<file path="src/rtl/pc_pkg.sv">
`default_nettype none
// +----------------------------------------------------------------------------+
// | pc_pkg : shared encodings and defaults for the program-counter stage        |
// | Revision: 1.0                                                              |
// +----------------------------------------------------------------------------+
package pc_pkg;

  localparam logic [1:0] PCSRC_PLUS4  = 2'b00;
  localparam logic [1:0] PCSRC_TARGET = 2'b01;
  localparam logic [1:0] PCSRC_JALR   = 2'b10;

  localparam logic [31:0] PC_RESET_VECTOR = 32'h0000_0000;
  localparam logic [31:0] PC_TRAP_VECTOR  = 32'h0000_0100;

  typedef enum logic [1:0] {
    BOOT = 2'd0,
    RUN  = 2'd1,
    HALT = 2'd2
  } pc_state_t;

endpackage
`default_nettype wire

</file>
<file path="src/rtl/pc_next_mux.sv">
`default_nettype none
// +----------------------------------------------------------------------------+
// | pc_next_mux : next-PC selector with misalignment detection                  |
// | Revision: 1.0                                                              |
// +----------------------------------------------------------------------------+
module pc_next_mux
  import pc_pkg::*;
#(
  parameter int              XLEN        = 32,
  parameter logic [XLEN-1:0] TRAP_VECTOR = XLEN'(PC_TRAP_VECTOR)
) (
  input  logic [1:0]      pc_src,
  input  logic [XLEN-1:0] pcplus4,
  input  logic [XLEN-1:0] pc_target,
  input  logic [XLEN-1:0] alu_result,
  output logic [XLEN-1:0] next_pc,
  output logic            misaligned
);

  logic [XLEN-1:0] w_sel;

  // Reserved encoding 11 falls back to sequential flow.
  always_comb begin
    w_sel = pcplus4;
    case (pc_src)
      PCSRC_TARGET: w_sel = pc_target;
      PCSRC_JALR:   w_sel = alu_result & ~XLEN'(1);
      default:      w_sel = pcplus4;
    endcase
  end

`ifdef PC_MISALIGN_TRAP_EN
  assign misaligned = |w_sel[1:0];
  assign next_pc    = misaligned ? TRAP_VECTOR : w_sel;
`else
  assign misaligned = 1'b0;
  assign next_pc    = w_sel & ~XLEN'(3);
`endif

endmodule
`default_nettype wire

</file>
<file path="src/rtl/pc_sequencer.sv">
`default_nettype none
// +----------------------------------------------------------------------------+
// | pc_sequencer : PC register, BOOT/RUN/HALT sequencing and retire counter     |
// | Optional misaligned-target trap enabled by macro PC_MISALIGN_TRAP_EN        |
// | Revision: 1.0                                                              |
// +----------------------------------------------------------------------------+
module pc_sequencer
  import pc_pkg::*;
#(
  parameter int              XLEN         = 32,
  parameter logic [XLEN-1:0] RESET_VECTOR = XLEN'(PC_RESET_VECTOR),
  parameter logic [XLEN-1:0] TRAP_VECTOR  = XLEN'(PC_TRAP_VECTOR)
) (
  input  logic            clk,
  input  logic            rst,
  input  logic            en,
  input  logic [1:0]      PCSrc,
  input  logic [XLEN-1:0] PCTarget,
  input  logic [XLEN-1:0] ALUResult,
  input  logic            halt_req,
  output logic [XLEN-1:0] PC,
  output logic [XLEN-1:0] PCPlus4,
  output logic            pc_valid,
  output logic            halted,
  output logic [31:0]     instret,
  output logic            misalign
);

  pc_state_t       r_state;
  pc_state_t       w_state_next;
  logic [XLEN-1:0] r_pc;
  logic [XLEN-1:0] w_next_pc;
  logic [31:0]     r_instret;
  logic            r_misalign;
  logic            w_mux_misaligned;
  logic            w_advance;
  logic            w_retire;

  assign PCPlus4 = r_pc + XLEN'(4);

  pc_next_mux #(
    .XLEN        (XLEN),
    .TRAP_VECTOR (TRAP_VECTOR)
  ) u_next_mux (
    .pc_src     (PCSrc),
    .pcplus4    (PCPlus4),
    .pc_target  (PCTarget),
    .alu_result (ALUResult),
    .next_pc    (w_next_pc),
    .misaligned (w_mux_misaligned)
  );

  always_ff @(posedge clk) begin
    if (rst) r_state <= BOOT;
    else     r_state <= w_state_next;
  end

  // A halting instruction still retires but does not move the PC.
  always_comb begin
    w_state_next = r_state;
    w_advance    = 1'b0;
    w_retire     = 1'b0;
    case (r_state)
      BOOT: w_state_next = RUN;
      RUN: begin
        if (en) begin
          w_retire = 1'b1;
          if (halt_req) w_state_next = HALT;
          else          w_advance    = 1'b1;
        end
      end
      HALT:    w_state_next = HALT;
      default: w_state_next = BOOT;
    endcase
  end

  always_ff @(posedge clk) begin
    if (rst) begin
      r_pc       <= RESET_VECTOR;
      r_instret  <= 32'd0;
      r_misalign <= 1'b0;
    end else begin
      r_misalign <= w_advance & w_mux_misaligned;
      if (w_advance) r_pc      <= w_next_pc;
      if (w_retire)  r_instret <= r_instret + 32'd1;
    end
  end

  assign PC       = r_pc;
  assign instret  = r_instret;
  assign misalign = r_misalign;
  assign pc_valid = (r_state == RUN);
  assign halted   = (r_state == HALT);

endmodule
`default_nettype wire

</file>
<file path="config.mk">
export PLATFORM = asap7
export DESIGN_NAME = pc_sequencer
export DESIGN_NICKNAME = d
export VERILOG_FILES = /design/src/rtl/pc_pkg.sv /design/src/rtl/pc_next_mux.sv /design/src/rtl/pc_sequencer.sv
export SDC_FILE = /design/constraint.sdc
export NUM_CORES = 1
export LEC_CHECK = 0
export ABC_AREA = 1
export BUFFER_PORTS_ARGS = -buffer_cell BUFx2_ASAP7_75t_R
export CAP_MARGIN = 20
export CORE_ASPECT_RATIO = 0.9
export CORE_MARGIN = 1.2
export CORE_UTILIZATION = 35
export CORNER = BC
export CTS_CLUSTER_DIAMETER = 40
export DETAILED_ROUTE_END_ITERATION = 10
export HOLD_SLACK_MARGIN = 12.0
export SLEW_MARGIN = 20
export SYNTH_ARGS = -nofsm -noshare
export SYNTH_HDL_FRONTEND = slang
export SYNTH_HIERARCHICAL = 1
export SYNTH_MINIMUM_KEEP_SIZE = 0
export SYNTH_SLANG_ARGS = --single-unit
</file>
<file path="constraint.sdc">
# times in ps, capacitances in fF
create_clock -name clk -period 240 [get_ports clk]
set_input_delay 60 -clock clk [delete_from_list [all_inputs] [get_ports clk]]
set_output_delay 60 -clock clk [all_outputs]
set_load 1 [all_outputs]
</file>
Word-level counts from Yosys, hierarchy flattened
Cells that the tools add are included.
W data, S select, Z words.
{"block": "totals", "register_bits": 64, "latchBits": 0, "ramBits": 0, "romBits": 0, "in_bits": 70, "output_inout_bits": 99, "word_cells": 22, "mem_count": 0}
{"block": "op_classes", "add_sub_neg": 2, "n_mul": 0, "n_div": 0, "order_cmp": 0, "eq_ne": 6, "shift": 0, "muxes": 9, "bitwise_logic": 0, "n_reduce_logical": 2}
{"cell": "$pmux W32 S2", "n": 1}
{"cell": "$add A32 B1 Y32 const B", "n": 1}
{"cell": "$add A32 B3 Y32 const B", "n": 1}
{"cell": "$pmux W2 S3", "n": 1}
{"cell": "$mux W1", "n": 5}
{"cell": "$eq A2 B1 Y1 const B", "n": 2}
{"cell": "$eq A2 B2 Y1 const B", "n": 2}
{"cell": "$mux W2", "n": 2}
{"cell": "$ne A2 B2 Y1 const B", "n": 2}
{"cell": "$logic_not A2 Y1", "n": 1}
{"cell": "$reduce_and A2 Y1", "n": 1}

Longest topological paths before layout
Gate-level depths: netlist of run 1.
{"block": "depth", "ltp_word": 3, "mapped_depth": 12, "depth_no_buf": 12}

By module
The synthesis of run 1 kept the hierarchy.
{"module": "pc_sequencer", "n_inst": 1, "cells_per_inst": 562, "area_per_inst_um2": 65.581}
{"module": "pc_next_mux", "n_inst": 1, "cells_per_inst": 228, "area_per_inst_um2": 17.569}

Worst setup path after synthesis of run 1
OpenSTA, ideal clock, no wires.
{"block": "synth_path", "kind": "register to register", "startpoint": "register r_pc[2] (netlist: PC[2])", "endpoint": "register r_pc[21] (netlist: PC[21])", "setup_ps": 15.2, "arrival_time_ps": 229.6, "t_required_ps": 224.8, "slack_ps": -4.8, "path_stages_with_launch": 13, "path_buffers": 0, "period_less_slack_ps": 244.8, "path_cell_list": "DFFHQNx1 NOR2x1 AND2x4 NAND3x2 INVx1 NAND2x1 NOR2x1 XOR2x2 NAND2x1 NAND2x1 INVx1 NAND2x1 OA211x2"}
{"block": "synth_between", "elab_chain_len": 2}
{"element": "start: declaration", "line_no": "pc_sequencer.sv:31", "text": "logic [XLEN-1:0] r_pc;"}
{"element": "start signal: assignment", "line_no": "pc_sequencer.sv:84", "text": "if (w_advance) r_pc <= w_next_pc;"}
{"element": "$add A32 B3 Y32", "line_no": "pc_sequencer.sv:39", "text": "assign PCPlus4 = r_pc + XLEN'(4);"}
{"element": "named net PCPlus4[21]", "line_no": "pc_sequencer.sv:22", "text": "output logic [XLEN-1:0] PCPlus4,"}
{"element": "$pmux W32 S2", "line_no": "pc_next_mux.sv:25", "text": "case (pc_src)"}
{"element": "named net w_next_pc[21]", "line_no": "pc_sequencer.sv:32", "text": "logic [XLEN-1:0] w_next_pc;"}
The timed path passes the listed nets, and every way through them passes these cells.
A chain may end at the register's enable or synchronous reset.

Final worst setup path of run 1
{"block": "layout_path", "startpoint": "register r_pc[2] (netlist: PC[2])", "endpoint": "output port PCPlus4[28]"}
{"block": "layout_between", "elab_chain_len": 1}
{"element": "$add A32 B3 Y32", "line_no": "pc_sequencer.sv:39"}
{"element": "end: declaration", "line_no": "pc_sequencer.sv:22"}
Every way passes these cells.

==> metrics.csv, run 1 <==
stage;metric;value;unit
detailed_routing;drt_iter0_drc;86;
die;ioPinCount;169;
sta;finalHoldViolCount;0;
worst_setup_path;crit_arrival;228;ps
die;die-width;18.65;microns
sta;finalCriticalPeriod;287.7;ps
outcome;outcome;finished with violations;
detailed_routing;viasPerCell;5.814;
sta;slew_viol_final;0;
pwr;comb_power_share;25.0;%
global_routing;grt_usage;7.296;%
global_routing;grt_pass1_vias;6062;
detailed_routing;m4RoutedLength;170;microns
detailed_routing;vias;6390;
detailed_routing;drc;0;
sta;setup_tns;-1003;ps
sta;setup_viol;30;
die;rows;53;
die;initial_core_util;35.87;%
die;die_h;17.02;microns
final_layout;drive_above_1_share;39.68;%
sta;layout_setup_ws;-47.75;ps
pwr;ir_worst_vdd;0.002505;V
detailed_routing;routedWlPerCell;1.712;microns
pwr;switching_share;30.28;%
run;drv_cap;0;
clock_network;insertion_delay;47;ps
detailed_routing;drtAntennaViolNets;0;
clock_network;cts_tree;done;
placed_design;place_ws;-1.141;ps
pwr;power.share.sequential;45.3;%
sta;max-slew-margin-rel;70.58;%
final_layout;syn2layout_area_growth;24.53;%
detailed_routing;firstDrtPassIters;4;
sta;post-route-period-util;119.9;%
synth;yosys_warnings;33;
worst_setup_path;worstPathMaxFanout;5;
worst_hold_path;hold_class;input port to flip-flop;
clock_network;cts-buffers-inserted;9;
clock_network;clk_pin_slew;17;ps
sta;hold-worst-slack;41.17;ps
pwr;power.density;9555;mW/mm^2
worst_setup_path;worstSetupStartpointType;flip-flop;
die;coreArea;231.8;sq um
pwr;p_int;689.7;uW
global_routing;grt_max_degree;55;
pwr;p_clk_share;29.6;%
synth;synth_area;83.15;sq um
synth;synth.distinct_cells;33;
clock_network;htreeDepth;3;
synth;synth-seq-cells;67;
placed_design;place.gp.congestion;0.5404;
synth;syn-mean-instance-area;0.1053;sq um
final_layout;mostFrequentLayoutCells;INVx1 (173), NOR2x1 (156), BUFx2 (144), NAND2x1 (122);
placed_design;port_buffers;164;
clock_network;cts_sinks;67;
clock_network;cts_hold_buf;0;
sta;rsz0062_at_grt;yes;
global_routing;grt_remaining_overflow;0;
pwr;p_sw;299.6;uW
final_layout;antenna_cells;0;
final_layout;finalNetCount;1059;
sta;fmax;3475;MHz
worst_setup_path;end_kind;primary output;
detailed_routing;m2_length;832;microns
pwr;p_leak;0.06819;uW
placed_design;dpl.hpwl;1.497;mm
final_layout;final_common_cell;INVx1;
pwr;fin_total_pwr;989.4;uW
global_routing;grt_pass1_wl;2.969;mm
clock_network;root_buffer;BUFx4;
clock_network;cts_buffer_depth;2;
worst_setup_path;critPathRequiredTime;180;ps
sta;worst_slew_pin_slew;94.15;ps
die;die_area;317.4;sq um
detailed_routing;routed_wl;1.881;mm
synth;postSynthCellCount;790;
detailed_routing;m3_wirelength;778;microns
sta;skew;3.530;ps
worst_setup_path;critPathKind;flip-flop to primary output;
outcome;violations;setup timing;
final_layout;fillers;1321;
synth;ys_seq_area_share;23.50;%
[state kept, by name, indices dropped and copies added, names as in the netlist]
register	count
r_state	2
misalign	1
PC	32
instret	32
[cell usage after synthesis]
cell type  instances  area [sq um]
AND4x1             5        0.5103
INVx2              2        0.1166
OR4x1              4        0.4082
AND2x2            26         2.274
AND3x2             1        0.1021
BUFx12f            1        0.2624
INVx3              1       0.07290
TIELOx1            1       0.04374
BUFx3              5        0.4374
NOR3x1             6        0.9623
AOI211x1           1        0.1750
NOR2x1           158         13.82
NAND3x2            1        0.2916
NAND3x1            6        0.9623
OAI21x1           14         1.633
BUFx2             17         1.239
OA211x2           35         4.082
AND4x2             1        0.1166
NOR2x2            17         2.479
AND3x1            26         2.274
INVx8              1        0.1458
OA21x2            14         1.429
INVx1            174         7.611
BUFx6f             8         1.166
AOI21x1           19         2.216
NAND2x2           11         1.604
AND2x4             9         1.312
NOR3x2             1        0.2916
AO21x1             3        0.2624
DFFHQNx1          67         19.54
NAND2x1          131         11.46
XNOR2x2            1        0.1604
XOR2x2            23         3.689
[area by class of cell]
class / count / area (sq um) / area share (%)
inverters: 178 / 7.961 / 7.688
flip-flops and latches: 67 / 19.57 / 18.90
clock buffers: 13 / 1.371 / 1.324
tie cells: 3 / 0.1312 / 0.1267
repair buffers: 217 / 17.57 / 16.97
multi-input cells: 513 / 53.71 / 51.87
well taps: 106 / 3.091 / 2.985
clock inverters: 2 / 0.1458 / 0.1408
[critical path, cell delays in order (launching register included)]
cell and delay [ps]:
DFFHQNx2 44, NOR2x1 13, AND2x4 18, NAND3x2 17, INVx2 15, BUFx3 17
AND2x4 14, AND2x4 13, NOR2x1 10, BUFx3 15
[path summary, 6_finish.rpt]
check | endpoint | startpoint | slack, ps | cells past startpoint
worst max-delay path | PCPlus4[28] | PC[2] | -48 | 9
worst min-delay path | r_state[0] | halt_req | 41 | 3
worst min register to register | instret[31] | instret[31] | 47 | 2
worst max register to register | PC[28] | PC[2] | -5 | 14
[power groups by stage]
stage	Combinational (uW)	Sequential, uW	Clock (uW)
5_1_grt	263	449	313
4_1_cts	247	449	297
2_1_floorplan	171	464	0
3_3_place_gp	234	464	0
6_report	248	449	293
3_5_place_dp	234	464	0
[routing by layer]
metal  up-vias  track usage [%]  part of all wire (%)
M3         316            12.56                    41
M5           0            2.706                   5.3
M6           0                0                     0
M7           -                0                     0
M2        3237            17.88                    44
M4         100            2.783                   9.0
M1        2737                -                     -
[per-stage QoR]
step	std cells	util (%)	cell area, sq um
after floorplan	792	-	83.25
after global placement	1055	42.14	97.70
after detailed placement	1055	42.14	97.70
after CTS	1093	44.31	102.7
after global routing	1099	44.67	103.5
final	1099	44.67	103.5
[logic make-up after synthesis]
logic type                count (synthesis)  synth area share, %
xor gates and xnor gates                 24                4.629
DFF                                      67                23.50
and+or+nand+nor                         403                46.75
other                                     1              0.05260
AOI/OAI and AO/OA                        86                11.78
buffers and inverters                   209                13.29
[repair_timing]
| item | in CTS | in global routing |
|---|---|---|
| hold endpoints to repair | 0 | 0 |
| setup buffers | 24 | 8 |
| cloned | 0 | 0 |
| endpoints found under the setup margin | 27 | 39 |
| gates resized for setup | 43 | 5 |
| pin swaps | 23 | 26 |
Note: power is estimated with default switching activity, not from simulation.
==> inputs of run 2 (changes only) <==
--- a/config.mk
+++ b/config.mk
@@ -15,6 +15,7 @@
 export CTS_CLUSTER_DIAMETER = 40
 export DETAILED_ROUTE_END_ITERATION = 10
 export HOLD_SLACK_MARGIN = 12.0
+export PLACE_DENSITY = 0.65
 export SLEW_MARGIN = 20
 export SYNTH_ARGS = -nofsm -noshare
 export SYNTH_HDL_FRONTEND = slang
==> run 2 against run 1 <==
Net effect:
- the run still ends with setup timing unresolved
- sequential power barely moved
- largest cell class unchanged
- worst hold slack better by 0.096 ps
- critical endpoint is now PCPlus4[19]
- non-clock buffer count up 2
- first-iteration DRC count decreased by 36%
- clock-buffer cell count up 1
- core utilization about the same
- fmax shrank 0.43%
- critical path depth down 1
- final area hardly changed
- clock power rose by 22%
- worst setup slack lost 1.2 ps
==> metrics.csv, run 2 (synthesized netlist as in run 1, its figures left out) <==
stage;metric;value;unit;change
detailed_routing;drt_iter0_drc;55;;-36%
pwr;comb_power_share;23.5;%;-1.5 points
die;ioPinCount;169;;unchanged
outcome;violations;setup timing;;
worst_setup_path;cp_cell_sequence;NOR2x1, AND2x4, NAND3x2, NOR2x1, BUFx3, NAND2x1, XOR2x2, BUFx3;;
placed_design;place.gp.congestion;0.5461;;+1.1%
detailed_routing;firstDrtPassIters;3;;-1
clock_network;cts-buffers-inserted;9;;unchanged
die;die-width;18.65;microns;unchanged
worst_setup_path;worstPathMaxFanout;5;;unchanged
clock_network;root_buffer;BUFx4;;
sta;finalHoldViolCount;0;;unchanged
detailed_routing;viasPerCell;5.755;;-1.0%
run;drv_cap;0;;unchanged
pwr;power.share.sequential;42.6;%;-2.7 points
pwr;switching_share;29.08;%;-1.2 points
worst_setup_path;crit_slowest_cell;DFFHQNx2;;
clock_network;cts_sinks;67;;unchanged
worst_setup_path;max_stage_delay;44;ps;about the same
final_layout;final_cell_count_no_fill;1102;;+0.27%
sta;layout_setup_ws;-48.98;ps;-1.231 ps
outcome;outcome;finished with violations;;
clock_network;cts_tree;done;;
clock_network;cts_buffer_depth;2;;unchanged
pwr;p_int;746.2;uW;+8.2%
pwr;p_sw;306.1;uW;+2.1%
detailed_routing;routedWlPerCell;1.660;microns;-3.0%
final_layout;drive_above_1_share;38.86;%;-0.82 points
die;rows;53;;unchanged
die;die_h;17.02;microns;unchanged
sta;worst_slew_pin_slew;124.8;ps;+30.70 ps
clock_network;insertion_delay;48;ps;about the same
final_layout;final_common_cell;INVx1;;
sta;post-route-period-util;120.4;%;+0.51 points
pwr;ir_worst_vdd;0.003366;V;+34%
final_layout;antenna_cells;0;;unchanged
sta;finalCriticalPeriod;289.0;ps;+1.231 ps
worst_setup_path;end_kind;primary output;;
clock_network;htreeDepth;3;;unchanged
clock_network;clk_pin_slew;18;ps;about the same
global_routing;grt_max_degree;52;;-5.5%
global_routing;grt_remaining_overflow;0;;unchanged
pwr;p_clk_share;33.9;%;+4.3 points
global_routing;grt_usage;7.038;%;-0.26 points
sta;rsz0062_at_grt;yes;;
sta;fmax;3461;MHz;-0.43%
sta;setup_viol;29;;-3.3%
worst_setup_path;crit_arrival;229;ps;about the same
global_routing;grt_pass1_vias;6039;;-0.38%
die;coreArea;231.8;sq um;unchanged
sta;skew;4.155;ps;+0.6253 ps
placed_design;dpl.hpwl;1.491;mm;-0.36%
placed_design;placed_cells;1064;;+0.85%
clock_network;cts_hold_buf;0;;unchanged
detailed_routing;routed_wl;1.829;mm;-2.8%
final_layout;finalNetCount;1061;;+0.19%
pwr;p_leak;0.06817;uW;about the same
worst_setup_path;critPathRequiredTime;180;ps;about the same
worst_hold_path;hold_class;input port to flip-flop;;
global_routing;grt_pass1_wl;2.871;mm;-3.3%
detailed_routing;drtAntennaViolNets;0;;unchanged
detailed_routing;drc;0;;unchanged
pwr;power.density;10170;mW/mm^2;+6.4%
pwr;fin_total_pwr;1052;uW;+6.4%
sta;max-slew-margin-rel;60.99;%;-9.6 points
placed_design;port_buffers;164;;unchanged
final_layout;syn2layout_area_growth;24.48;%;about the same
sta;slew_viol_final;0;;unchanged
worst_setup_path;critPathKind;flip-flop to primary output;;
final_layout;mostFrequentLayoutCells;INVx1 (173), NOR2x1 (157), BUFx2 (145), NAND2x1 (129), BUFx3 (67);;
die;die_area;317.4;sq um;unchanged
die;initial_core_util;35.87;%;unchanged
worst_setup_path;worstSetupStartpointType;flip-flop;;
detailed_routing;vias;6342;;-0.75%
run 2: critical path, delay by kind of cell (launching register included):
family	cells	cell delay [ps]
simple gates	5	76
flops	1	44
buf+inv	2	32
xor+xnor	1	27
run 2: layout make-up:
cell class	instances	area, sq um
sequential	67	19.57
fill	1307	128.3
clock inverter	2	0.1750
clock buffer	14	1.808
tie	3	0.1312
tap	106	3.091
multi-input combinational	513	53.10
inverter	178	7.961
timing repair buffer	219	17.67
run 2: routing by layer:
metal	up-vias	track usage, %	routed length, microns	part of all wire, %
M5	0	2.126	83	4.5
M2	3203	16.52	789	43
M1	2743	-	-	-
M7	-	0	0	0
M3	296	12.56	775	42
M4	100	3.361	182	10
M6	0	0	0	0
run 2: worst paths after layout:
| kind | from | endpoint | slack (ps) | depth (start not counted) |
|---|---|---|---|---|
| worst max register to register | PC[2] | PC[30] | -4 | 14 |
| worst min-delay path | halt_req | r_state[0] | 41 | 3 |
| worst min register to register | instret[12] | instret[12] | 47 | 1 |
| worst max-delay path | PC[2] | PCPlus4[19] | -49 | 8 |
run 2: through the flow:
step	setup TNS, ps	cell area [sq um]	utilization, %	hold WS (ps)	setup WS (ps)
3_3_place_gp	0	98.55	42.51	45.90	0.8617
2_1_floorplan	-0.7467	83.25	-	43.65	-0.4013
3_5_place_dp	0	98.55	42.51	46.42	0.9280
4_1_cts	-1030	102.9	44.39	38.11	-49.99
5_1_grt	-1314	103.5	44.65	37.34	-61.28
6_report	-1010	103.5	44.65	41.26	-48.98
run 2: timing repair:
| item | CTS | global route |
|---|---|---|
| endpoints found under the setup margin | 27 | 33 |
| hold endpoints to repair | 0 | 0 |
| gates resized for setup | 35 | 2 |
| setup buffers | 17 | 6 |
| pin swaps | 16 | 17 |
run 2: power by group through the flow:
stage | clock [uW] | sequential, uW | combinational, uW
floorplan | 0 | 464 | 171
global placement | 0 | 463 | 238
detailed placement | 0 | 463 | 238
CTS | 364 | 448 | 247
global route | 375 | 448 | 262
finish | 357 | 448 | 247
==> inputs of run 3 (changes only) <==
--- a/config.mk
+++ b/config.mk
@@ -8,17 +8,15 @@
 export ABC_AREA = 1
 export BUFFER_PORTS_ARGS = -buffer_cell BUFx2_ASAP7_75t_R
 export CAP_MARGIN = 20
-export CORE_ASPECT_RATIO = 0.9
+export CORE_ASPECT_RATIO = 1.4
 export CORE_MARGIN = 1.2
 export CORE_UTILIZATION = 35
 export CORNER = BC
 export CTS_CLUSTER_DIAMETER = 40
 export DETAILED_ROUTE_END_ITERATION = 10
 export HOLD_SLACK_MARGIN = 12.0
-export PLACE_DENSITY = 0.65
+export PLACE_DENSITY = 0.66
 export SLEW_MARGIN = 20
 export SYNTH_ARGS = -nofsm -noshare
 export SYNTH_HDL_FRONTEND = slang
-export SYNTH_HIERARCHICAL = 1
-export SYNTH_MINIMUM_KEEP_SIZE = 0
 export SYNTH_SLANG_ARGS = --single-unit
==> run 3 against run 2 <==
Net effect:
- the run still ends with setup timing unresolved
- power shrank 6.1%
- register-to-register slack gained 38 ps
- sequential share of layout area grew 0.56 points
- first-iteration DRC count grew 120%
- routed wire length grew 4.8%
- final area shrank 7.4%
- global-route usage grew 1.2 points
- non-clock buffer count grew 23
- critical path type unchanged
- largest cell class unchanged
==> metrics.csv, run 3 <==
stage;metric;value;unit;change
outcome;outcome;finished with violations;;
outcome;violations;setup timing;;
synth;synth-async-reset-ratio;0;%;unchanged
clock_network;insertion_delay;48;ps;about the same
sta;max-slew-margin-rel;73.63;%;+13 points
placed_design;place_ws;0.3224;ps;-0.6057 ps
synth;synth_top_area_share;26.05;%;+2.6 points
die;die_h;19.33;microns;+14%
placed_design;dpl.hpwl;1.545;mm;+3.6%
final_layout;mostFrequentLayoutCells;BUFx2 (140), BUFx3 (91), INVx1 (81), DFFHQNx1 (64), NOR2x1 (60);;
final_layout;fillers;1081;;-17%
worst_hold_path;hold_class;input port to flip-flop;;
final_layout;multi_input_area;47.52;sq um;-11%
synth;yosys.area.top_type;DFFHQNx1;;
final_layout;largest_reg_flops;32;;
sta;setup_tns;-914.4;ps;+96.08 ps
die;die_area;280.1;sq um;-12%
clock_network;cts_sinks;64;;-4.5%
sta;post-route-period-util;119.8;%;-0.65 points
detailed_routing;routed_wl;1.916;mm;+4.8%
sta;skew;3.462;ps;-0.6935 ps
final_layout;drive_above_1_share;47.24;%;+8.4 points
pwr;p_leak;0.06166;uW;-9.6%
synth;synth_area;71.65;sq um;-14%
synth;synthFlopType;DFFHQNx1;;
global_routing;grt_max_degree;33;;-37%
synth;netlist_top_cells_area;DFFHQNx1 (26%), NAND2x1 (7.9%), NOR2x1 (7.6%);;
sta;finalCriticalPeriod;287.4;ps;-1.562 ps
detailed_routing;drtAntennaViolNets;0;;unchanged
detailed_routing;drc;0;;unchanged
detailed_routing;firstDrtPassIters;2;;-1
die;die-width;14.49;microns;-22%
detailed_routing;routedWlPerCell;2.004;microns;+21%
clock_network;cts_hold_buf;0;;unchanged
clock_network;root_buffer;BUFx4;;
placed_design;placed_cells;920;;-14%
global_routing;grt_usage;8.262;%;+1.2 points
worst_setup_path;cp_cell_sequence;NOR2x1, AND2x2, NAND2x1, NOR2x2, NAND2x2, NOR2x1, OR2x2, BUFx3;;
worst_setup_path;critPathKind;flip-flop to primary output;;
pwr;ir_worst_vdd;0.004121;V;+22%
placed_design;placed_cell_area;89.97;sq um;-8.7%
final_layout;final_cell_area;95.88;sq um;-7.4%
die;ioPinCount;169;;unchanged
worst_setup_path;cp_common_cell;NOR2x1;;
die;coreArea;201.6;sq um;-13%
worst_setup_path;max_stage_delay;46;ps;+3 ps
final_layout;seqCellArea;18.66;sq um;-4.6%
global_routing;grt_pass1_vias;5964;;-1.2%
sta;setup_viol;25;;-14%
clock_network;cts-buffers-inserted;9;;unchanged
run;drv_cap;0;;unchanged
detailed_routing;m4RoutedLength;129;microns;-29%
synth;ys_seq_area_share;26.05;%;+2.6 points
final_layout;finalNetCount;899;;-15%
sta;layout_setup_ws;-47.41;ps;+1.562 ps
clock_network;htreeDepth;3;;unchanged
final_layout;final_cell_count_no_fill;956;;-13%
worst_setup_path;critPathBufInv;1;;-1
worst_setup_path;reg2reg_setup_slack;35;ps;+38 ps
final_layout;final_core_util;47.56;%;+2.9 points
clock_network;cts_buffer_depth;2;;unchanged
detailed_routing;m2_length;659;microns;-16%
worst_setup_path;critPathRequiredTime;180;ps;about the same
sta;slew_viol_final;0;;unchanged
worst_setup_path;crit_slowest_cell;DFFHQNx1;;
worst_setup_path;cp_top_family;simple AND/OR/NAND/NOR gates;;
sta;finalHoldViolCount;0;;unchanged
synth;postSynthCellCount;601;;-24%
global_routing;grt_remaining_overflow;0;;unchanged
synth;synth-seq-cells;64;;-4.5%
synth;yosys_warnings;1;;-97%
synth;synthTopCellsByCount;INVx1 (84), NAND2x1 (65), DFFHQNx1 (64);;
worst_setup_path;worstPathMaxFanout;6;;+1
placed_design;place.gp.congestion;0.5579;;+2.2%
sta;rsz0062_at_grt;yes;;
die;rows;62;;+17%
final_layout;antenna_cells;0;;unchanged
die;initial_core_util;35.54;%;-0.33 points
global_routing;grt_pass1_wl;2.922;mm;+1.8%
placed_design;port_buffers;159;;-3.0%
detailed_routing;drt_iter0_drc;123;;+120%
worst_setup_path;crit_arrival;227;ps;-2 ps
worst_setup_path;end_kind;primary output;;
final_layout;syn2layout_area_growth;33.82;%;
synth;synth_most_common_cell;INVx1;;
detailed_routing;m3_wirelength;1.036;mm;+34%
clock_network;cts_tree;done;;
sta;worst_slew_pin_slew;84.38;ps;-40.47 ps
detailed_routing;viasPerCell;6.285;;+9.2%
synth;syn-mean-instance-area;0.1192;sq um;+13%
sta;fmax;3479;MHz;+0.54%
pwr;power.density;10310;mW/mm^2;+1.4%
clock_network;clk_pin_slew;18;ps;about the same
worst_setup_path;worstSetupStartpointType;flip-flop;;
synth;synth.distinct_cells;38;;+15%
final_layout;final_common_cell;BUFx2;;
detailed_routing;vias;6008;;-5.3%
[run 3: cell types whose count changed in the layout (fill, tap and decap cells not counted), moves of 9 or more]
cell	delta
INVx1	-92
BUFx3	+24
OA211x2	-29
AND2x4	-9
NAND2x1	-75
AO21x1	+27
NAND3x1	+10
AND2x2	+13
AOI21x1	+15
AOI221x1	+21
NOR2x1	-97
OA21x2	+13
[run 3: layout make-up]
class / instances / area share (%)
sequential: 64 / 19.46
timing repair buffer: 242 / 20.62
inverter: 91 / 4.380
tap: 124 / 3.771
multi-input combinational: 416 / 49.56
clock inverter: 1 / 0.07603
clock buffer: 13 / 1.901
tie: 5 / 0.2281
[run 3: routing by layer]
metal / global-route usage [%] / part of all wire, %
M2: 15.50 / 34
M3: 19.12 / 54
M4: 2.403 / 6.7
M5: 2.670 / 4.7
M6: 0 / 0
M7: 0 / 0
[run 3: report_power, final]
group / internal (uW) / switching (uW) / total (uW)
logic: 106 / 102 / 208
registers: 417 / 13.2 / 430
clock network: 195 / 155 / 350
total: 718 / 271 / 989
[run 3: cells by family after synthesis]
group | synth area share, %
AO/OA/AOI/OAI | 26.25
other | 0.06105
buffers and inverters | 9.442
AND/OR/NAND/NOR | 34.37
XOR/XNOR | 3.826
flip-flops | 26.05
[run 3: path summary, 6_finish.rpt]
| kind | start | depth (start not counted) | endpoint |
|---|---|---|---|
| max | PC[9] | 8 | PCPlus4[29] |
| max reg2reg | instret[0] | 9 | instret[23] |
| min reg2reg | instret[16] | 1 | instret[16] |
| min | PCTarget[31] | 3 | PC[31] |
[run 3: what timing repair did]
item                                    4_1_cts  5_1_grt
setup buffers                                15        8
resized for setup                            37       16
endpoints found under the setup margin       24       27
pin swaps                                    25       25
[run 3: per-stage QoR]
step	power [uW]	hold slack, ps
after global routing	1015	25.18
after detailed placement	642.0	41.33
final	988.7	27.33
after CTS	989.0	26.27
after floorplan	564.4	38.03
after global placement	641.7	41.54
[run 3: worst min-delay path, cell delays in order]
cell and delay (ps):
BUFx2 11, AOI221x1 9, AOI21x1 8
